--- src/rtl/mips_mc_ctrl.sv ---
`default_nettype none
// ============================================================================
// Module      : mips_mc_ctrl
// Description : Multicycle control sequencer for the MIPS core. Steps each
//               instruction through IDLE/FETCH/DECODE/EXEC/MEM/WB in a single
//               clock domain and emits per-cycle enable strobes and datapath
//               mux selects. Waits on a memory ready handshake and halts on
//               an illegal opcode or a memory access timeout.
// Ports       : clk, rst (sync, active-high)
//               run, opcode[5:0], alu_zero, mem_ready     - inputs
//               state[2:0], halted, err_code[1:0]         - status
//               pc_en, pc_sel[1:0], ir_en, mem_rd, mem_wr,
//               iord, alu_src_imm, reg_dst_rd, mem_to_reg,
//               reg_we, instr_done                        - strobes/selects
//               cycle_cnt, retire_cnt [PERF_W-1:0]        - perf counters
// Options     : MIPS_CTRL_PERF_EN - build the cycle/retire counters;
//               when undefined both outputs are tied to zero.
// Revision    : 1.0 - initial release
// ============================================================================
module mips_mc_ctrl #(
  parameter int MEM_TIMEOUT = 16,
  parameter int PERF_W      = 32
) (
  input  logic              clk,
  input  logic              rst,
  input  logic              run,
  input  logic [5:0]        opcode,
  input  logic              alu_zero,
  input  logic              mem_ready,
  output logic [2:0]        state,
  output logic              pc_en,
  output logic [1:0]        pc_sel,
  output logic              ir_en,
  output logic              mem_rd,
  output logic              mem_wr,
  output logic              iord,
  output logic              alu_src_imm,
  output logic              reg_dst_rd,
  output logic              mem_to_reg,
  output logic              reg_we,
  output logic              instr_done,
  output logic              halted,
  output logic [1:0]        err_code,
  output logic [PERF_W-1:0] cycle_cnt,
  output logic [PERF_W-1:0] retire_cnt
);

  typedef enum logic [2:0] {
    S_IDLE   = 3'd0,
    S_FETCH  = 3'd1,
    S_DECODE = 3'd2,
    S_EXEC   = 3'd3,
    S_MEM    = 3'd4,
    S_WB     = 3'd5,
    S_HALT   = 3'd6
  } state_e;

  localparam logic [5:0] c_op_r    = 6'h00;
  localparam logic [5:0] c_op_j    = 6'h02;
  localparam logic [5:0] c_op_beq  = 6'h04;
  localparam logic [5:0] c_op_addi = 6'h08;
  localparam logic [5:0] c_op_lw   = 6'h23;
  localparam logic [5:0] c_op_sw   = 6'h2B;

  localparam logic [1:0] c_err_none    = 2'd0;
  localparam logic [1:0] c_err_illegal = 2'd1;
  localparam logic [1:0] c_err_timeout = 2'd2;

  localparam int           TO_W    = $clog2(MEM_TIMEOUT + 1);
  localparam logic [TO_W-1:0] c_to_last = TO_W'(MEM_TIMEOUT - 1);

  state_e          state_q, state_d;
  logic [TO_W-1:0] to_cnt_q, to_cnt_d;
  logic [1:0]      err_q, err_d;

  logic is_r, is_j, is_beq, is_addi, is_lw, is_sw;
  logic to_hit;
  state_e next_fetch;

  assign is_r    = (opcode == c_op_r);
  assign is_j    = (opcode == c_op_j);
  assign is_beq  = (opcode == c_op_beq);
  assign is_addi = (opcode == c_op_addi);
  assign is_lw   = (opcode == c_op_lw);
  assign is_sw   = (opcode == c_op_sw);

  // Counter already holds MEM_TIMEOUT-1 missed cycles, so this cycle is the
  // last one allowed; a ready seen now still completes the access.
  assign to_hit = (to_cnt_q == c_to_last);

  // Instruction boundary: a stop request diverts the next fetch to IDLE.
  assign next_fetch = run ? S_FETCH : S_IDLE;

  always_comb begin
    state_d     = state_q;
    err_d       = err_q;
    to_cnt_d    = '0;
    pc_en       = 1'b0;
    pc_sel      = 2'd0;
    ir_en       = 1'b0;
    mem_rd      = 1'b0;
    mem_wr      = 1'b0;
    iord        = 1'b0;
    alu_src_imm = 1'b0;
    reg_dst_rd  = 1'b0;
    mem_to_reg  = 1'b0;
    reg_we      = 1'b0;
    instr_done  = 1'b0;

    case (state_q)
      S_IDLE: begin
        if (run) state_d = S_FETCH;
      end

      S_FETCH: begin
        mem_rd = 1'b1;
        if (mem_ready) begin
          ir_en   = 1'b1;
          pc_en   = 1'b1;
          state_d = S_DECODE;
        end else if (to_hit) begin
          state_d = S_HALT;
          err_d   = c_err_timeout;
        end else begin
          to_cnt_d = to_cnt_q + TO_W'(1);
        end
      end

      S_DECODE: begin
        if (is_j) begin
          pc_en      = 1'b1;
          pc_sel     = 2'd2;
          instr_done = 1'b1;
          state_d    = next_fetch;
        end else if (is_r || is_addi || is_lw || is_sw || is_beq) begin
          state_d = S_EXEC;
        end else begin
          state_d = S_HALT;
          err_d   = c_err_illegal;
        end
      end

      S_EXEC: begin
        alu_src_imm = is_addi || is_lw || is_sw;
        if (is_lw || is_sw) begin
          state_d = S_MEM;
        end else if (is_beq) begin
          pc_en      = alu_zero;
          pc_sel     = alu_zero ? 2'd1 : 2'd0;
          instr_done = 1'b1;
          state_d    = next_fetch;
        end else begin
          state_d = S_WB;
        end
      end

      S_MEM: begin
        iord   = 1'b1;
        mem_rd = is_lw;
        mem_wr = ~is_lw;
        if (mem_ready) begin
          if (is_lw) begin
            state_d = S_WB;
          end else begin
            instr_done = 1'b1;
            state_d    = next_fetch;
          end
        end else if (to_hit) begin
          state_d = S_HALT;
          err_d   = c_err_timeout;
        end else begin
          to_cnt_d = to_cnt_q + TO_W'(1);
        end
      end

      S_WB: begin
        reg_we     = 1'b1;
        instr_done = 1'b1;
        reg_dst_rd = is_r;
        mem_to_reg = is_lw;
        state_d    = next_fetch;
      end

      S_HALT: begin
        state_d = S_HALT;
      end

      default: begin
        state_d = S_IDLE;
      end
    endcase
  end

  always_ff @(posedge clk) begin
    if (rst) begin
      state_q  <= S_IDLE;
      to_cnt_q <= '0;
      err_q    <= c_err_none;
    end else begin
      state_q  <= state_d;
      to_cnt_q <= to_cnt_d;
      err_q    <= err_d;
    end
  end

  assign state    = state_q;
  assign halted   = (state_q == S_HALT);
  assign err_code = err_q;

`ifdef MIPS_CTRL_PERF_EN
  logic [PERF_W-1:0] cycle_q, cycle_d;
  logic [PERF_W-1:0] retire_q, retire_d;

  always_comb begin
    cycle_d  = cycle_q;
    retire_d = retire_q;
    if (state_q != S_IDLE && state_q != S_HALT) cycle_d = cycle_q + PERF_W'(1);
    if (instr_done) retire_d = retire_q + PERF_W'(1);
  end

  always_ff @(posedge clk) begin
    if (rst) begin
      cycle_q  <= '0;
      retire_q <= '0;
    end else begin
      cycle_q  <= cycle_d;
      retire_q <= retire_d;
    end
  end

  assign cycle_cnt  = cycle_q;
  assign retire_cnt = retire_q;
`else
  assign cycle_cnt  = '0;
  assign retire_cnt = '0;
`endif

endmodule
`default_nettype wire
--- config.mk ---
export PLATFORM = asap7
export DESIGN_NAME = mips_mc_ctrl
export DESIGN_NICKNAME = d
export VERILOG_FILES = /design/src/rtl/mips_mc_ctrl.sv
export SDC_FILE = /design/constraint.sdc
export NUM_CORES = 1
export LEC_CHECK = 0
export ABC_AREA = 1
export BUFFER_PORTS_ARGS = -buffer_cell BUFx3_ASAP7_75t_R
export CORE_AREA = 1 1 8 8.2
export CORNER = WC
export DETAILED_ROUTE_END_ITERATION = 10
export DIE_AREA = 0 0 9 9.2
export PLACE_DENSITY = 0.77
export SLEW_MARGIN = 15
export SYNTH_ARGS = -nofsm -noshare
export SYNTH_HDL_FRONTEND = slang
export SYNTH_SLANG_ARGS = --single-unit
--- constraint.sdc ---
# times in ps, capacitances in fF
create_clock -name clk -period 454 [get_ports clk]
set_input_delay 45.4 -clock clk [delete_from_list [all_inputs] [get_ports clk]]
set_output_delay 45.4 -clock clk [all_outputs]
set_load 5 [all_outputs]
--- asap7_excerpts/config.mk ---
# Excerpt of asap7/config.mk
# A value set with ?= is a default, which the design's own settings replace.
export DONT_USE_CELLS          = *x1p*_ASAP7* *xp*_ASAP7*
export DONT_USE_CELLS          += SDF* ICG*
export IO_PLACER_H             ?= M4
export IO_PLACER_V             ?= M5
export MIN_ROUTING_LAYER       ?= M2
export MIN_CLK_ROUTING_LAYER   ?= M4
export MAX_ROUTING_LAYER       ?= M7
--- asap7_excerpts/tech.lef ---
# Excerpt of asap7/lef/asap7_tech_1x_201209.lef
LAYER M2
  TYPE ROUTING ;
  DIRECTION HORIZONTAL ;
  WIDTH 0.018 ;
  PITCH 0.045 0.036 ;
END M2
LAYER M3
  TYPE ROUTING ;
  DIRECTION VERTICAL ;
  PITCH 0.036 ;
  WIDTH 0.018 ;
END M3
LAYER M4
  TYPE ROUTING ;
  DIRECTION HORIZONTAL ;
  PITCH 0.048 ;
  WIDTH 0.024 ;
END M4
LAYER M5
  TYPE ROUTING ;
  DIRECTION VERTICAL ;
  PITCH 0.048 ;
  WIDTH 0.024 ;
END M5
LAYER M6
  TYPE ROUTING ;
  DIRECTION HORIZONTAL ;
  PITCH 0.064 ;
  WIDTH 0.032 ;
END M6
LAYER M7
  TYPE ROUTING ;
  DIRECTION VERTICAL ;
  PITCH 0.064 ;
  WIDTH 0.032 ;
  TYPE ROUTING ;
  DIRECTION VERTICAL ;
END M7
# Excerpt of asap7/lef/asap7sc7p5t_28_R_1x_220121a.lef
SITE asap7sc7p5t
  CLASS CORE ;
  SIZE 0.054 BY 0.270 ;
END asap7sc7p5t
--- asap7_excerpts/setRC.tcl ---
# Excerpt of asap7/setRC.tcl
# Resistance in kohm and capacitance in fF, per um of wire. Final timing uses extracted values instead.
set_layer_rc -layer M2 -resistance 4.62311E-02 -capacitance 1.84542E-01
set_layer_rc -layer M3 -resistance 3.63251E-02 -capacitance 1.53955E-01
set_layer_rc -layer M4 -resistance 2.03083E-02 -capacitance 1.89434E-01
set_layer_rc -layer M5 -resistance 1.93005E-02 -capacitance 1.71593E-01
set_layer_rc -layer M6 -resistance 1.18619E-02 -capacitance 1.76146E-01
set_layer_rc -layer M7 -resistance 1.25311E-02 -capacitance 1.47030E-01
set_wire_rc -signal -resistance 3.23151E-02 -capacitance 1.73323E-01
set_wire_rc -clock -resistance 5.13971E-02 -capacitance 1.44549E-01
--- asap7_excerpts/cells.lib ---
/* An excerpt, not the whole library; the values are those that the flow read. It holds, for a
   selection of cell families, the type with the most total area after synthesis of run 1. It also
   covers part of the worst setup path after synthesis of run 1. Delay tables are given for some
   arcs of that path, cut to the rows and columns near its slews and loads. Further tables are
   examples, with their first few index points only. All files have the units and conditions of the
   first. Other cells, attributes and tables are omitted. */
/* asap7/lib/NLDM/asap7sc7p5t_INVBUF_RVT_SS_nldm_220122.lib.gz */
library (asap7sc7p5t_INVBUF_RVT_SS_nldm_211120) {
  delay_model : table_lookup;
  capacitive_load_unit (1,ff);
  leakage_power_unit : "1pW";
  time_unit : "1ps";
  voltage_unit : "1V";
  input_threshold_pct_fall : 50;
  input_threshold_pct_rise : 50;
  nom_temperature : 100;
  nom_voltage : 0.63;
  output_threshold_pct_fall : 50;
  output_threshold_pct_rise : 50;
  slew_lower_threshold_pct_fall : 10;
  slew_lower_threshold_pct_rise : 10;
  slew_upper_threshold_pct_fall : 90;
  slew_upper_threshold_pct_rise : 90;
  operating_conditions (PVT_0P63V_100C) {
    process : 1;
    temperature : 100;
    voltage : 0.63;
  }
  lu_table_template (delay_template_7x7_x1) {
    variable_1 : input_net_transition;
    variable_2 : total_output_net_capacitance;
  }
  power_lut_template (power_template_7x7_x1) {
    variable_1 : input_transition_time;
    variable_2 : total_output_net_capacitance;
  }
  cell (BUFx2_ASAP7_75t_R) {
    area : 0.0729;
    leakage_power () {
      value : 1885.9;
    }
    pin (Y) {
      direction : output;
      function : "A";
      internal_power () {
        related_pin : "A";
        rise_power (power_template_7x7_x1) {
          index_1 ("5, 10, 20");
          index_2 ("1.44, 2.88, 5.76");
          values ( \
            "0.136934, 0.143171, 0.148052", \
            "0.135041, 0.141069, 0.146002", \
            "0.130876, 0.135984, 0.141192" \
          );
        }
      }
    }
    pin (A) {
      direction : input;
      capacitance : 0.5065;
    }
  }
  cell (INVx4_ASAP7_75t_R) {
    area : 0.08748;
    pin (Y) {
      direction : output;
      function : "!A";
      timing () {
        related_pin : "A";
        timing_sense : negative_unate;
        timing_type : combinational;
        cell_rise (delay_template_7x7_x1) {
          index_1 ("40, 80, 160");
          index_2 ("2.88, 5.76, 11.52, 23.04");
          values ( \
            "19.2144, 26.0585, 36.3191, 54.8211", \
            "25.3503, 34.9555, 49.2317, 70.1159", \
            "33.1468, 46.2314, 66.203, 95.5096" \
          );
        }
      }
    }
    pin (A) {
      direction : input;
      capacitance : 2.17094;
    }
  }
}
/* asap7/lib/NLDM/asap7sc7p5t_SEQ_RVT_SS_nldm_220123.lib */
library (asap7sc7p5t_SEQ_RVT_SS_nldm_220123) {
  lu_table_template (delay_template_7x7) {
    variable_1 : input_net_transition;
    variable_2 : total_output_net_capacitance;
  }
  cell (DFFHQNx1_ASAP7_75t_R) {
    area : 0.2916;
    leakage_power () {
      value : 3148.24;
    }
    pin (QN) {
      direction : output;
      function : "IQN";
      timing () {
        related_pin : "CLK";
        timing_sense : non_unate;
        timing_type : rising_edge;
        cell_fall (delay_template_7x7) {
          index_1 ("5, 10");
          index_2 ("2.88, 5.76, 11.52, 23.04");
          values ( \
            "90.3294, 109.369, 140.568, 197.644", \
            "92.1511, 111.196, 142.39, 199.458" \
          );
        }
      }
    }
    pin (CLK) {
      direction : input;
      capacitance : 0.446638;
    }
    pin (D) {
      direction : input;
      capacitance : 0.524726;
    }
    ff (IQN,IQNN) {
      clocked_on : "CLK";
      next_state : "!D";
    }
  }
}
/* asap7/lib/NLDM/asap7sc7p5t_SIMPLE_RVT_SS_nldm_211120.lib.gz */
library (asap7sc7p5t_SIMPLE_RVT_SS_nldm_211120) {
  lu_table_template (delay_template_7x7_x1) {
    variable_1 : input_net_transition;
    variable_2 : total_output_net_capacitance;
  }
  cell (AND3x2_ASAP7_75t_R) {
    area : 0.10206;
    pin (Y) {
      direction : output;
      function : "(A * B * C)";
      timing () {
        related_pin : "B";
        timing_sense : positive_unate;
        timing_type : combinational;
        cell_rise (delay_template_7x7_x1) {
          index_1 ("20, 40, 80, 160");
          index_2 ("2.88, 5.76, 11.52");
          values ( \
            "50.9473, 62.0033, 81.6566", \
            "55.7519, 66.7686, 86.4022", \
            "64.8714, 76.0594, 95.763", \
            "78.7302, 90.0931, 110.23" \
          );
        }
      }
    }
    pin (A) {
      direction : input;
      capacitance : 0.548068;
    }
    pin (B) {
      direction : input;
      capacitance : 0.509482;
    }
    pin (C) {
      direction : input;
      capacitance : 0.542222;
    }
  }
  cell (NAND2x1_ASAP7_75t_R) {
    area : 0.08748;
    leakage_power () {
      value : 1019.9;
    }
    pin (Y) {
      direction : output;
      function : "(!A) + (!B)";
    }
    pin (A) {
      direction : input;
      capacitance : 0.924899;
    }
    pin (B) {
      direction : input;
      capacitance : 0.924444;
    }
  }
  cell (OR3x1_ASAP7_75t_R) {
    area : 0.08748;
    pin (Y) {
      direction : output;
      function : "(A) + (B) + (C)";
      timing () {
        related_pin : "A";
        timing_sense : positive_unate;
        timing_type : combinational;
        cell_rise (delay_template_7x7_x1) {
          index_1 ("20, 40, 80");
          index_2 ("2.88, 5.76");
          values ( \
            "38.6338, 57.1479", \
            "44.2274, 62.7723", \
            "51.5927, 70.1864" \
          );
        }
      }
    }
    pin (A) {
      direction : input;
      capacitance : 0.549179;
    }
    pin (B) {
      direction : input;
      capacitance : 0.510903;
    }
    pin (C) {
      direction : input;
      capacitance : 0.511424;
    }
  }
}
# Use of the excerpt's cells after synthesis of run 1
# synth_cell_usage
lib_cell	n	total_area_um2
BUFx2	64	4.666
DFFHQNx1	10	2.916
NAND2x1	12	1.050
AND3x2	7	0.714
INVx4	3	0.262
OR3x1	2	0.175
other types (26)	82	9.112
total	180	18.896

# Cell delays on the worst setup path before layout of run 1
# OpenSTA, ideal clock, no wires.
# synth_launch
path_kind	register -> output
launch_clock_arrival_ps	0.0
# synth_arcs
lib_cell	pins	edge_in_out	in_slew_ps	load_fF	cell_delay_ps	t_out_ps
DFFHQNx1	CLK->QN	rise->fall	0.0	6.88	113.6	113.6
INVx4	A->Y	fall->rise	91.8	10.49	49.0	162.6
AND3x2	B->Y	rise->rise	59.9	2.97	60.7	223.3
AND3x2	C->Y	rise->rise	34.3	5.55	64.3	287.6
OR3x1	A->Y	rise->rise	51.1	5.00	59.9	347.5
# synth_path_end
arrival_ps	347.5
required_ps	408.6
setup_slack_ps	61.1

==> flow_metrics.tcl, run 1 <==
set metrics [dict create \
    max-slew-margin-rel_pct 70.8 \
    cts_hold_buf 0 \
    first_global_vias 1279 \
    syn_to_final_growth_pct 10.7 \
    gr-total-overflow 0 \
    syn_area_um2 18.9 \
    cts.path.max_buffers 2 \
    vias 1213 \
    htreeDepth 1 \
    max_freq_mhz 2280 \
    ant_nets 0 \
    fp.dieW_um 9 \
    synthFlopType "DFFHQNx1" \
    period_share_pct 96.5 \
    cp-start-kind "flop" \
    drive_above_1_share_pct 33.3 \
    first_pass_iters 2 \
    place_hpwl_um 299 \
    clock-sinks 10 \
    die_area_um2 82.8 \
    ys_seq_elements 10 \
    path_class "reg -> out" \
    final_cells 262 \
    drt_wl_total_um 320 \
    hold_viol 0 \
    endpoint_kind "output port" \
    drcViolationCount 0 \
    num_rows 26 \
    worstPathRequired_ps 409 \
    p_leak_nw 251 \
    synth.largest_area_cell "BUFx2" \
    cts_tree "done" \
    rsz0062_at_grt "no" \
    timing.final.ws_setup_ps 15.8 \
    io_pins 93 \
    die_y_um 9.20 \
    post-route-min-period_ps 438 \
    vias_per_cell 4.63 \
    clk-insertion-delay-late_ps 57 \
    grt_max_degree 7 \
    syn_inst 180 \
    async_flop_share_pct 0 \
    io_buffer_count 28 \
    ys_seq_area_share_pct 15.4 \
    yosysWarnings 1 \
    stdcell_area_um2 20.9 \
    cts_root_buf "BUFx2" \
    whs_ps 4.29 \
    drtIter0Drc 6 \
    utilization_pct 42.8 \
    power_uw 111 \
    placed_area_um2 20.4 \
    dp_cells 256 \
    vdd.ir_drop.worst_mv 0.997 \
    worst_slew_pin_slew_ps 93.6 \
    setup_violations 0 \
    gp_congestion 0.492 \
    wire_per_inst_um 1.22 \
    n_antenna_cell 0 \
    outcome "finished, final reports clean" \
    yosysUniqueCellTypes 32 \
    worst-path-max-fanout 6 \
    arrival_ps 393 \
    drv_cap 0 \
    synth_area_leaders "BUFx2, DFFHQNx1, NAND2x1, NOR2x1, AOI21x1" \
    start_util_pct 38.6 \
    ys_top_cells_by_count "BUFx2, INVx1, NAND2x1" \
    core-area_um2 48.9 \
    fin_setup_tns_ps 0 \
    grtUsageTotal_pct 4.85 \
    drv_slew 0 \
    nNetsFinal 223 \
    skew_ps 3.93 \
    synth_most_common_cell "BUFx2" \
    grt_pass1_wl_um 526 \
    pre_cts_ws_ps 55.7 \
    hp-class "in -> reg" \
    p_per_area_mw_per_mm2 5280 \
    avgSynthCellArea_um2 0.105 \
    numCtsBuffers 3 \
    synth_top_area_share_pct 24.7 \
    path_clk_slew_ps 27 \
]
[layout by cell type (no fill, tap or decap)]
cell type   n
TIELOx1    64
BUFx3      28
INVx1      16
NAND2x1    12
NOR2x1     11
AOI21x1     8
AND3x2      7
BUFx2       7
DFFHQNx1    7
NOR2x2      6
AND2x2      5
NAND3x1     4
AO21x1      4
INVx4       3
NAND2x2     3
DFFHQNx2    3
NAND3x2     2
AND3x1      2
INVx2       2
OR3x1       2
OAI22x1     2
AOI211x1    2
NOR3x1      2
INVx8       1
NOR3x2      1
AND3x4      1
AND4x1      1
OA21x2      1
AOI221x1    1
OAI21x1     1
AOI22x1     1
[logic make-up (layout without fill, tap and decap cells)]
family                 Yosys count  in the layout  synth area share [%]
buffers and inverters           90             57                  34.3
other                            1             64                 0.231
and+or+nand+nor                 59             59                  36.9
DFF                             10             10                  15.4
AOI/OAI and AO/OA               20             20                  13.2
[area by class of cell]
class                           instances  area (um2)
Clock buffer                            3       0.219
Fill cell                             283        28.0
Inverter                               22        1.22
Multi-Input combinational cell         79        9.46
Sequential cell                        10        2.96
Tap cell                               52        1.52
Tie cell                               64        2.80
Timing Repair Buffer                   32        2.74
[flip-flops by register name (all words and copies together) (netlist names)]
name      flops
state         3
err_code      2
to_cnt_q      5
[where the power goes]
group	total [mW]	internal [mW]	switching (mW)
combinational	0.0682	0.0213	0.0467
clock	0.0115	0.00527	0.00619
sequential	0.0308	0.0257	0.00515
total	0.111	0.0522	0.0580
[path summary, 6_finish.rpt]
kind	startpoint	to	slack, ps	cells past startpoint
worst max-delay path	state[2]	instr_done	16	5
worst min-delay path	rst	state[1]	4	2
worst max register to register	state[2]	err_code[0]	96	6
worst min register to register	err_code[1]	err_code[1]	94	1
[layer usage]
metal  up-vias  part of all wire (%)  global-route usage, %  wire [um]
M1         493                     -                      -          -
M2         568                    29                   8.27         94
M3         103                    45                   9.43        145
M4          49                    18                   3.78         56
M5           0                   7.5                   2.44         24
M6           0                     0                      0          0
M7           -                     0                      0          0
[what timing repair did]
item	in CTS	in global routing
setup buffers	0	3
gates resized for setup	3	0
endpoints found under the setup margin	2	1
[critical path: stages, from the launching register on]
cell and delay (ps):
DFFHQNx2 133, AND3x4 74, INVx2 22, NOR2x2 21, OR3x1 45, BUFx3 37
No activity file was read; power rests on OpenSTA's default activity.
==> run 2: changes to the inputs <==
--- a/config.mk
+++ b/config.mk
@@ -12,6 +12,7 @@
 export DETAILED_ROUTE_END_ITERATION = 10
 export DIE_AREA = 0 0 9 9.2
 export PLACE_DENSITY = 0.77
+export SETUP_SLACK_MARGIN = 20.0
 export SLEW_MARGIN = 15
 export SYNTH_ARGS = -nofsm -noshare
 export SYNTH_HDL_FRONTEND = slang
==> flow_metrics.tcl, run 2 (synthesis results as in run 1) <==
set metrics [dict create \
    outcome "finished, final reports clean" \
    vias_per_cell 4.58 \
    worst_slew_pin_slew_ps 77.0 \
    p_per_area_mw_per_mm2 5310 \
    hold_viol 0 \
    start_util_pct 38.6 \
    rsz0062_at_grt "yes" \
    first_pass_iters 2 \
    drcViolationCount 0 \
    io_pins 93 \
    pre_cts_ws_ps 55.7 \
    core-area_um2 48.9 \
    fp.dieW_um 9 \
    nNetsFinal 230 \
    die_area_um2 82.8 \
    largest_reg_flops 5 \
    drtIter0Drc 6 \
    io_buffer_count 28 \
    arrival_ps 377 \
    min_path_cells 2 \
    p_leak_nw 265 \
    path_clk_slew_ps 27 \
    skew_ps 3.90 \
    gr-total-overflow 0 \
    grtUsageTotal_pct 4.95 \
    path_class "reg -> out" \
    cts_tree "done" \
    reg2reg_depth 6 \
    mostFrequentLayoutCells "TIELOx1, BUFx3, INVx1" \
    wire_per_inst_um 1.22 \
    hp-class "in -> reg" \
    numCtsBuffers 3 \
    clock-sinks 10 \
    max-slew-margin-rel_pct 75.9 \
    period_share_pct 93.0 \
    cts.path.max_buffers 2 \
    fin_setup_tns_ps 0 \
    syn_to_final_growth_pct 13.8 \
    gp_congestion 0.492 \
    post-route-min-period_ps 422 \
    drive_above_1_share_pct 35.9 \
    grt_pass1_wl_um 534 \
    final_common_cell "TIELOx1" \
    place_hpwl_um 299 \
    vias 1233 \
    timing.final.ws_setup_ps 31.9 \
    htreeDepth 1 \
    drt_wl_total_um 328 \
    grt_max_degree 7 \
    drv_cap 0 \
    worst-path-max-fanout 5 \
    n_antenna_cell 0 \
    cts_hold_buf 0 \
    clk-insertion-delay-late_ps 57 \
    top_register "to_cnt_q" \
    endpoint_kind "output port" \
    first_global_vias 1302 \
    worstPathRequired_ps 409 \
    max_freq_mhz 2370 \
    cp-start-kind "flop" \
    setup_violations 0 \
    n_fill_cell 292 \
    vdd.ir_drop.worst_mv 1.07 \
    die_y_um 9.20 \
    ant_nets 0 \
    cts_root_buf "BUFx2" \
    drv_slew 0 \
    num_rows 26 \
]
## run 2: through the flow
step / std cells / instance area, um2 / power [mW] / util [%] / hold slack (ps)
final: 269 / 21.5 / 0.114 / 44.0 / 4.40
after floorplan: 243 / 21.7 / 0.0954 / - / 36.7
after CTS: 261 / 20.8 / 0.110 / 42.6 / 4.41
after detailed placement: 256 / 20.4 / 0.0975 / 41.8 / 70.3
after global routing: 269 / 21.5 / 0.119 / 44.0 / 2.47
after global placement: 256 / 20.4 / 0.0973 / 41.8 / 70.3
## run 2: routing by layer
metal / track usage (%) / vias up / routed length (um)
M4: 3.78 / 49 / 55
M6: 0 / 0 / 0
M2: 8.22 / 574 / 94
M5: 2.44 / 0 / 25
M7: 0 / - / 0
M1: - / 506 / -
M3: 9.88 / 104 / 152
## run 2: timing repair
action / CTS / global route
pin swaps: 0 / 2
hold endpoints to repair: 0 / 0
setup buffers: 2 / 8
endpoints found under the setup margin: 3 / 2
gates resized for setup: 3 / 2
cloned: 0 / 0
## run 2: path summary, 6_finish.rpt
kind | startpoint | to | slack [ps]
worst min-delay path | rst | state[1] | 4
worst max-delay path | state[2] | instr_done | 32
worst min register to register | err_code[1] | err_code[1] | 94
worst max register to register | state[2] | to_cnt_q[2] | 93
## run 2: worst max-delay path, stage by stage (launching register included)
cell      delay (ps)
DFFHQNx2         115
BUFx2             52
NOR3x2            33
AO21x1            39
OR3x1             42
BUFx3             37
## run 2: cell type report
cell class,instances,area (um2),area share (%)
inverter,22,1.22,5.69
sequential,10,2.96,13.8
clock buffer,3,0.219,1.02
timing repair buffer,39,3.27,15.2
tie,64,2.80,13.0
multi-input combinational,79,9.52,44.3
tap,52,1.52,7.05
## run 2: where the power goes
| group | total [mW] | internal [mW] | switching, mW | leakage, nW |
|---|---|---|---|---|
| logic | 0.0722 | 0.0239 | 0.0481 | 235 |
| registers | 0.0305 | 0.0257 | 0.00477 | 27.3 |
| clock network | 0.0115 | 0.00527 | 0.00618 | 2.83 |
